### config.mk
export PLATFORM = ihp-sg13g2
export DESIGN_NAME = log_scale_axis
export DESIGN_NICKNAME = d
export VERILOG_FILES = /design/src/rtl/log_scale_pkg.sv /design/src/rtl/leading_one_detect.sv /design/src/rtl/log_scale_axis.sv
export SDC_FILE = /design/constraint.sdc
export NUM_CORES = 1
export LEC_CHECK = 0
export BUFFER_PORTS_ARGS = -buffer_cell sg13g2_buf_1
export CAP_MARGIN = 10
export CORE_ASPECT_RATIO = 0.75
export CORE_UTILIZATION = 25
export DETAILED_ROUTE_END_ITERATION = 7
export GPL_ROUTABILITY_DRIVEN = 0
export SLEW_MARGIN = 20
export SYNTH_ARGS = -nofsm -noshare
export SYNTH_HDL_FRONTEND = slang
export SYNTH_HIERARCHICAL = 1
export SYNTH_SLANG_ARGS = --single-unit
### constraint.sdc
create_clock -name clk -period 4.65 [get_ports clk]
set_input_delay 0 -clock clk [delete_from_list [all_inputs] [get_ports clk]]
set_output_delay 0 -clock clk [all_outputs]
set_load 0.01 [all_outputs]
### src/rtl/log_scale_pkg.sv
// log_scale_pkg: shared constants and elaboration-time helpers for log_scale_axis.
// Latency: n/a (functions evaluated at elaboration only).
// Backpressure: n/a.
// Contents: out_width() gives the output width, lut_entry() gives one fractional LUT entry.
package log_scale_pkg;

    // Fractional bits of the fixed-point working value used by lut_entry().
    localparam int LUT_CALC_P = 30;

    // Output width is the integer part (enough bits to hold the leading-one
    // index) followed by the fractional part.
    function automatic int out_width(input int in_w, input int frac_w);
        return $clog2(in_w) + frac_w;
    endfunction

    // round(log2(1 + idx/2^lut_bits) * 2^frac_w), saturated to 2^frac_w-1.
    // Uses the square-and-compare method in integer arithmetic so no real
    // math is needed: every squaring doubles the log, and a result >= 2
    // yields a 1 bit. One extra bit is produced so it can be rounded.
    function automatic int lut_entry(input int idx, input int lut_bits, input int frac_w);
        logic [63:0] y;
        int          bits;
        int          val;
        y    = ((64'd1 << lut_bits) + 64'(idx)) << LUT_CALC_P;
        y    = y >> lut_bits;
        bits = 0;
        for (int k = 0; k < frac_w + 1; k++) begin
            y    = (y * y) >> LUT_CALC_P;
            bits = bits * 2;
            if (y >= (64'd2 << LUT_CALC_P)) begin
                bits = bits + 1;
                y    = y >> 1;
            end
        end
        val = (bits + 1) >> 1;
        if (val > (1 << frac_w) - 1) begin
            val = (1 << frac_w) - 1;
        end
        return val;
    endfunction

endpackage

### src/rtl/leading_one_detect.sv
// leading_one_detect: combinational priority encoder returning the index of the highest set bit.
// Latency: 0 cycles (pure combinational).
// Backpressure: n/a.
// Ports: vec (W-bit input), pos ($clog2(W)-bit index, 0 when vec is all zero).
module leading_one_detect #(
    parameter  int W  = 32,
    localparam int OW = (W > 1) ? $clog2(W) : 1
) (
    input  logic [W-1:0]  vec,
    output logic [OW-1:0] pos
);

    // Ascending scan: the last set bit seen is the most significant one.
    always_comb begin
        pos = '0;
        for (int i = 0; i < W; i++) begin
            if (vec[i]) begin
                pos = OW'(i);
            end
        end
    end

endmodule

### src/rtl/log_scale_axis.sv
// log_scale_axis: streaming log2 magnitude converter with offset subtraction and per-frame peak.
// Latency: 3 cycles from input handshake to out_valid when not stalled; 1 beat/cycle throughput.
// Backpressure: whole pipeline holds when out_valid & ~out_ready; in_ready drops in the same cycle.
// Ports: clk/rst (sync, active-high); in_data/in_valid/in_last/in_ready input stream;
//        cfg_offset static offset; out_data/out_valid/out_last/out_ready output stream;
//        peak_data/peak_valid per-frame maximum with a one-cycle update pulse.
module log_scale_axis
    import log_scale_pkg::*;
#(
    parameter  int IN_W     = 32,
    parameter  int FRAC_W   = 3,
    parameter  int LUT_BITS = 4,
    localparam int INT_W    = $clog2(IN_W),
    localparam int OUT_W    = out_width(IN_W, FRAC_W)
) (
    input  logic             clk,
    input  logic             rst,
    input  logic [IN_W-1:0]  in_data,
    input  logic             in_valid,
    input  logic             in_last,
    output logic             in_ready,
    input  logic [OUT_W-1:0] cfg_offset,
    output logic [OUT_W-1:0] out_data,
    output logic             out_valid,
    output logic             out_last,
    input  logic             out_ready,
    output logic [OUT_W-1:0] peak_data,
    output logic             peak_valid
);

    localparam int LUT_DEPTH = 1 << LUT_BITS;

    // Single enable for every stage: bubbles are not squeezed out, so the
    // pipe advances only when the output register is empty or being taken.
    logic en;
    assign en       = out_ready | ~out_valid;
    assign in_ready = en;

    // Fractional-part table, fixed at elaboration.
    logic [FRAC_W-1:0] lut [LUT_DEPTH];
    for (genvar g = 0; g < LUT_DEPTH; g++) begin : g_lut
        assign lut[g] = FRAC_W'(lut_entry(g, LUT_BITS, FRAC_W));
    end

    // ---------------- Stage 1: exponent and normalisation ----------------
    logic [INT_W-1:0] lead;
    logic [IN_W-1:0]  shifted;

    leading_one_detect #(
        .W (IN_W)
    ) u_lod (
        .vec (in_data),
        .pos (lead)
    );

    // Moves the leading one to the MSB; zero input stays zero (lead = 0).
    assign shifted = in_data << (INT_W'(IN_W - 1) - lead);

    logic             s1_vld;
    logic             s1_last;
    logic [INT_W-1:0] s1_exp;
    logic [IN_W-1:0]  s1_norm;

    always_ff @(posedge clk) begin
        if (rst) begin
            s1_vld  <= 1'b0;
            s1_last <= 1'b0;
            s1_exp  <= '0;
            s1_norm <= '0;
        end else if (en) begin
            s1_vld  <= in_valid;
            s1_last <= in_last;
            if (in_valid) begin
                s1_exp  <= lead;
                s1_norm <= shifted;
            end
        end
    end

    // ---------------- Stage 2: LUT refinement ----------------
    // Mantissa bits below the leading one, zero-padded so narrow inputs
    // still yield a full LUT_BITS address.
    logic [IN_W-2+LUT_BITS:0] mant_ext;
    logic [LUT_BITS-1:0]      idx;

    assign mant_ext = {s1_norm[IN_W-2:0], {LUT_BITS{1'b0}}};
    assign idx      = mant_ext[IN_W-2+LUT_BITS -: LUT_BITS];

    // The implied leading one and the mantissa bits past the LUT address
    // carry no information for the result.
    logic unused_bits;
    assign unused_bits = ^{s1_norm[IN_W-1], mant_ext[IN_W-2:0]};

    logic             s2_vld;
    logic             s2_last;
    logic [OUT_W-1:0] s2_raw;

    always_ff @(posedge clk) begin
        if (rst) begin
            s2_vld  <= 1'b0;
            s2_last <= 1'b0;
            s2_raw  <= '0;
        end else if (en) begin
            s2_vld  <= s1_vld;
            s2_last <= s1_last;
            if (s1_vld) begin
                s2_raw <= {s1_exp, lut[idx]};
            end
        end
    end

    // ---------------- Stage 3: offset with floor at zero ----------------
    logic [OUT_W-1:0] sub_res;
    assign sub_res = (s2_raw >= cfg_offset) ? (s2_raw - cfg_offset) : '0;

    always_ff @(posedge clk) begin
        if (rst) begin
            out_valid <= 1'b0;
            out_last  <= 1'b0;
            out_data  <= '0;
        end else if (en) begin
            out_valid <= s2_vld;
            out_last  <= s2_last;
            if (s2_vld) begin
                out_data <= sub_res;
            end
        end
    end

    // ---------------- Peak tracking on output handshakes ----------------
    logic             out_hs;
    logic [OUT_W-1:0] acc;
    logic [OUT_W-1:0] frame_max;

    assign out_hs    = out_valid & out_ready;
    assign frame_max = (acc > out_data) ? acc : out_data;

    always_ff @(posedge clk) begin
        if (rst) begin
            acc        <= '0;
            peak_data  <= '0;
            peak_valid <= 1'b0;
        end else begin
            peak_valid <= 1'b0;
            if (out_hs) begin
                if (out_last) begin
                    // Close the frame; the last beat itself takes part.
                    peak_data  <= frame_max;
                    peak_valid <= 1'b1;
                    acc        <= '0;
                end else begin
                    acc <= frame_max;
                end
            end
        end
    end

endmodule

==> impl_results.md, run 1 <==
* Die Width at between 200 and 250 um
* Core region area at 27800 sq um
* Ys Warns at 10
* Die height at 180 um
* WL final at 14.1 mm
* WHS Endpoint: s1_last
* NumNets Final at between 600 and 700
* CP max stage cell: a221oi_1
* Period minus WS final at roughly 2200 ps
* Largest net degree at the start of global routing at 9
* Synth Instances at between 400 and 500
* Routed wire per std cell at 23.9 um
* CP Buf/Inv Count at 3
* Total grt overflow at 0
* Via count at 3548
* CP cell instances: buf_1, or3_1, a221oi_1, o21ai_1, a221oi_1, buf_1, buf_1, mux4_1, mux4_1, nor2b_1, a21oi_1, a21oi_1
* Worst-skew pair later-pin latency at 180 ps
* Req. time, crit path at 4700 ps
* Critical Path Source Type: input pin
* Antenna violations before repair at 0
* Max cap viols at 0
* Worst r2r dst: peak_data[5]
* Setup CP Type: in -> reg
* Hold path startpoint: rst
* Ant diodes at 0
* Synthesized area at approximately 7100 sq um
* P_leak at 1260 nW
* Synthesized flop and latch total at 48
* Setup TNS at 0 ps
* R2R Setup Slk at 3160 ps
* P per Cell Area at about 120 nW/um^2
* Vias per std cell at 6.03
* Status: finished clean
* Hold Path Depth at 2
* Yosys cell types at 38
* Largest stage delay, worst path at 400 ps
* Root buf cell: buf_8
* Critical Path End Type: flop
* Worst hold margin at 46.3 ps
* PortBufs at 64
* Unrepaired setup endpoints after global routing: no
* TritonRoute pass-1 iters at 4
* Clock Sinks at between 40 and 50
* Syn_area_per_cell at 14.8 sq um
* Max-fanout violation count at 0
* Slew @ Worst Pin at 463 ps
* TAP cells at 0
* Pins Over Slew Limit at 0
* Drt initial violations at between 100 and 150
* Worst Skew at 2.48 ps
* First-pass GRT wire length at about 23 mm
* Worst r2r src: out_data[4]
* Share of cells above drive strength 1 at between 3 and 4%
* CTS tree: done
* Max Freq at approximately 0.46 GHz
* Hold Path Class: in -> reg
* Sequential cell area fraction in the yosys report at 33.3%
* CTS Buf Count at 9
* Tot GR Track Use at 4.61%
* # IOs at 65
* Layout area overhead at 13.2%
* Vias in the first global route at 3805
* Row cnt at 38
* Clock buffer depth at 2
* Critical path arrival at 2210 ps
* Top cell by count, worst path: buf_1
* Setup violators final at 0
* Hpwl dp at 11.5 mm
* R2R depth at 7
* Number of nets with antenna violations after routing at 0
* Final core occ at between 20% and 30%
* DRC at 0
* Initial core utilization at 25.4%
* Kind of cell adding the most delay to the critical path: buffers and inverters
* Critical Path Fanout Max at 8
* Hold Violations, Final at 0
* Fillers at roughly 1900
* Die ar. at 41300 sq um
* Worst-path clk slew at 30 ps
* Period utilization at 46.4%
* Max VDD drop at between 1 and 1.5 mV
* Slew Limit Headroom at just over 80%
* H-tree depth at 3
kinds of logic (layout without fill, tap and decap cells):
logic type             after synthesis  in the layout  synth area share (%)
buffers and inverters               59            123                  5.74
AND/OR/NAND/NOR                    182            182                  22.5
AO/OA/AOI/OAI                      131            131                  18.9
other                                1             48                 0.103
multiplexers                        43             43                  16.7
XOR/XNOR                            13             13                  2.68
flip-flops                          48             48                  33.3
worst max-delay path by stage:
| stage | start | endpoint | slack (ps) | cells past startpoint |
|---|---|---|---|---|
| final | in_data[12] | s1_norm[29] | 2490 | 12 |
| after global routing | in_data[12] | s1_norm[29] | 2320 | 12 |
| after CTS | in_data[12] | s1_norm[29] | 2530 | 12 |
| after detailed placement | in_data[12] | s1_norm[29] | 2340 | 12 |
| after global placement | in_data[5] | s1_norm[27] | 2380 | 12 |
| after floorplan | in_data[12] | s1_norm[29] | 3170 | 11 |
area by class of cell:
| class | instances | area [sq um] | area share [%] |
|---|---|---|---|
| sequential | 48 | 2350 | 29.4 |
| tie | 48 | 348 | 4.36 |
| timing repair buffer | 84 | 619 | 7.74 |
| clock buffer | 9 | 212 | 2.66 |
| multi-input combinational | 369 | 4290 | 53.7 |
| inverter | 30 | 167 | 2.09 |
repair_timing:
action,CTS,global route
hold endpoints to repair,1,0
resized for setup,0,0
hold buffers,1,0
setup buffers,0,0
per-layer routing:
metal	share of wire, %	track usage [%]	wire (um)
Metal5	0	0	0
Metal2	51	10.8	7200
Metal3	47	7.86	6660
Metal4	1.5	0	211
cells in the mapped netlist:
| library cell | number | area [sq um] |
|---|---|---|
| a21o_1 | 7 | 88.9 |
| a21o_2 | 1 | 14.5 |
| a21oi_1 | 48 | 435 |
| a21oi_2 | 1 | 14.5 |
| a221oi_1 | 15 | 218 |
| a22oi_1 | 15 | 163 |
| and2_1 | 9 | 81.6 |
| and3_1 | 2 | 25.4 |
| and4_1 | 4 | 58.1 |
| buf_1 | 20 | 145 |
| buf_2 | 7 | 63.5 |
| buf_4 | 2 | 29.0 |
| dfrbpq_1 | 48 | 2350 |
| inv_1 | 28 | 152 |
| inv_2 | 2 | 14.5 |
| mux2_1 | 23 | 417 |
| mux4_1 | 20 | 762 |
| nand2_1 | 60 | 435 |
| nand2b_1 | 16 | 145 |
| nand2b_2 | 1 | 14.5 |
| nand3_1 | 10 | 90.7 |
| nand3b_1 | 3 | 38.1 |
| nand4_1 | 2 | 21.8 |
| nor2_1 | 35 | 254 |
| nor2_2 | 1 | 10.9 |
| nor2b_1 | 12 | 109 |
| nor2b_2 | 1 | 12.7 |
| nor3_1 | 6 | 54.4 |
| nor3_2 | 2 | 32.7 |
| nor4_1 | 4 | 43.5 |
| nor4_2 | 1 | 21.8 |
| o21ai_1 | 44 | 399 |
| or2_1 | 8 | 72.6 |
| or3_1 | 3 | 38.1 |
| or4_1 | 2 | 29.0 |
| tiehi | 1 | 7.26 |
| xnor2_1 | 10 | 145 |
| xor2_1 | 3 | 43.5 |
where the power goes:
group          switching, W  internal, W
Clock              0.000101     0.000142
Combinational     0.0000679    0.0000653
Sequential       0.00000713     0.000572
Total              0.000176     0.000780
registers in the layout (all words and copies together) (netlist names), 4 cells and up:
register,flops
acc,8
peak_data,8
out_data,8
s1_norm,4
s2_raw,8
s1_exp,5
per-stage QoR:
stage                     worst slack [ps]  area [sq um]  power [W]  std cells
final                                 2490          7990   0.000957        588
after global routing                  2320          7990   0.000994        588
after CTS                             2530          7990   0.000965        588
after detailed placement              2340          7760   0.000717        578
after global placement                2380          7760   0.000716        578
after floorplan                       3170          7400   0.000680        524
layout by cell type (no fill, tap or decap), types with 2 or more instances in the layout:
cell,n
or4_1,2
nand2b_1,16
buf_8,9
nor3_2,2
mux4_1,20
buf_1,83
nor2_1,35
inv_1,28
nand4_1,2
and4_1,4
or2_1,8
a21o_1,7
mux2_1,23
and3_1,2
and2_1,9
inv_2,2
o21ai_1,44
nor2b_1,12
a21oi_1,48
tiehi,48
nand2_1,60
nor3_1,6
or3_1,3
xnor2_1,10
nor4_1,4
nand3_1,10
xor2_1,3
dfrbpq_1,48
nand3b_1,3
a221oi_1,15
a22oi_1,15
(Power assumes the default switching activity.)
==> inputs of run 2 (changes only) <==
==> constraint.sdc (replaced) <==
create_clock -name clk -period 1.95 [get_ports clk]
set_input_delay 0 -clock clk [delete_from_list [all_inputs] [get_ports clk]]
set_output_delay 0 -clock clk [all_outputs]
set_load 0.01 [all_outputs]
==> run 2 against run 1 <==
Against the previous run:
- worst hold slack gained 8.1 ps
- via count grew 0.87%
- critical path depth grew 2
- critical endpoint is now s1_norm[30]
==> impl_results.md, run 2 (synthesis results as in run 1) <==
* Core region area at 27800 sq um (unchanged)
* Row cnt at 38 (unchanged)
* Comb pwr share at 14.2% (+0.3 points)
* Flop pwr share at 60.5% (about the same)
* P per Cell Area at 283 nW/um^2 (+140%)
* Clk pwr share at 25.2% (-0.3 points)
* Number of cells upsized or downsized after cts at 0 (unchanged)
* P_int at 0.00187 W (+140%)
* PortBufs at 64 (unchanged)
* Via count at 3579 (+0.87%)
* Commonest non-fill, non-tap cell in the layout: buf_1
* Setup TNS at 0 ps (unchanged)
* Worst-path clk slew at 30 ps (about the same)
* P_sw at 0.000415 W (+140%)
* Sw Share at 18.2% (-0.22 points)
* Req. time, crit path at 2000 ps (-2700 ps)
* Unrepaired setup endpoints after global routing: no
* Hold Violations, Final at 0 (unchanged)
* H-tree depth at 3 (unchanged)
* WL Metal2 at 7.09 mm (-1.5%)
* R2R depth at 7 (unchanged)
* Post-CTS setup buffers at 0 (unchanged)
* Routed Metal4 length at 277 um (+31%)
* Cell Count, Final, Fillers Out at 593 (+0.85%)
* Critical path arrival at 1650 ps (-560 ps)
* TritonRoute pass-1 iters at 4 (unchanged)
* Critical Path End Type: flop
* Slew Limit Headroom at 84.6% (+3.0 points)
* Hpwl dp at 11.7 mm (+1.6%)
* Max-fanout violation count at 0 (unchanged)
* Slew @ Worst Pin at 387 ps (-76.1 ps)
* Setup CP Type: in -> reg
* Hold path startpoint: rst
* Hold Path Class: in -> reg
* Tot GR Track Use at 4.61% (about the same)
* Die Width at 229 um (unchanged)
* Drt initial violations at 147 (-0.68%)
* First-pass GRT wire length at 23.1 mm (+0.47%)
* Root buf cell: buf_8
* Share of cells above drive strength 1 at 4.22% (+0.98 points)
* Max Freq at between 0.6 and 0.7 GHz
* Vias per std cell at 6.04 (about the same)
* Critical Path Fanout Max at 8 (unchanged)
* Max cap viols at 0 (unchanged)
* Die ar. at 41300 sq um (unchanged)
* Setup violators final at 0 (unchanged)
* Layout area overhead at 14.4%
* Die height at 180 um (unchanged)
* Ant diodes at 0 (unchanged)
* CTS tree: done
* Status: finished clean
* # IOs at 65 (unchanged)
* CTS Buf Count at 9 (unchanged)
* Design area at 8070 sq um (+1.0%)
* Clock Sinks at 48 (unchanged)
* Placed Area at 7840 sq um (+1.1%)
* Clock buffer depth at 2 (unchanged)
* Placed insts at 583 (+0.87%)
* Most frequent cells in the layout: buf_1, nand2_1, a21oi_1, dfrbpq_1, tiehi
* Antenna violations before repair at 0 (unchanged)
* Routed wire per std cell at 23.9 um (about the same)
* Period minus WS final at 1590 ps
* Metal3 wire length at 6.82 mm (+2.4%)
* P_leak at 1260 nW (about the same)
* TAP cells at 0 (unchanged)
* Worst-skew pair later-pin latency at 170 ps (about the same)
* Final core occ at 29.0% (+0.29 points)
* Worst Skew at 3.23 ps (+0.752 ps)
* CP Launch Point: in_data[5]
* Total grt overflow at 0 (unchanged)
* Worst r2r src: out_data[4]
* Fillers at 1910 (-0.52%)
* Number of nets with antenna violations after routing at 0 (unchanged)
* WL final at 14.2 mm (+0.84%)
* Hold Path Depth at 2 (unchanged)
* Vias in the first global route at 3805 (unchanged)
* DRC at 0 (unchanged)
* Pins Over Slew Limit at 0 (unchanged)
* Largest net degree at the start of global routing at 9 (unchanged)
* Post-CTS Hold Buffers at 1 (unchanged)
* Initial core utilization at 25.4% (unchanged)
* Max VDD drop at 5.02 mV (+360%)
* Period utilization at between 80% and 90%
* NumNets Final at 640 (+0.79%)
* Critical Path Source Type: input pin
run 2: cell count changes in the layout (fill, tap and decap cells not counted):
cell	before	now
buf_2	0	3
buf_8	9	11
buf_1	83	82
buf_4	0	1
run 2: power groups by stage:
stage	clock [W]	combinational, W	sequential [W]
after global placement	0	0.000321	0.00139
final	0.000575	0.000325	0.00138
after floorplan	0	0.000235	0.00139
after CTS	0.000602	0.000325	0.00138
after detailed placement	0	0.000322	0.00139
after global routing	0.000635	0.000359	0.00138
run 2: cell type report:
class,count,area [sq um],share of cell area [%]
clock buffers,9,212,2.63
inverters,30,167,2.07
multi-input cells,369,4290,53.2
repair buffers,89,700,8.68
flip-flops and latches,48,2350,29.1
tie cells,48,348,4.32
run 2: final timing paths:
| check | slack (ps) | to |
|---|---|---|
| max reg2reg | 490 | peak_data[5] |
| min | 50 | s1_last |
| min reg2reg | 290 | s2_raw[7] |
| max | 360 | s1_norm[30] |
run 2: critical path, stage by stage:
cell     delay, ps
buf_1          120
or2_1          140
o21ai_1        110
a21oi_1         90
o21ai_1        220
buf_2          190
buf_8          110
mux2_1         160
a22oi_1        110
o21ai_1         80
a21oi_1        100
nor2_1          50
a21oi_1         90
a21oi_1         70
run 2: per-stage QoR:
step                      total power, W  setup WS, ps  hold WS [ps]
after floorplan                  0.00162           471           110
after global placement           0.00172           190           194
after detailed placement         0.00172           182           187
after CTS                        0.00231           368          43.5
after global routing             0.00238           258          61.0
final                            0.00228           355          54.4
run 2: per-layer routing:
metal   vias to the layer above  share of wire, %  global-route usage (%)
Metal1                     1944                 -                       -
Metal2                     1581                50                    10.4
Metal3                       54                48                    8.22
Metal5                        -                 0                       0
Metal4                        0               2.0                       0
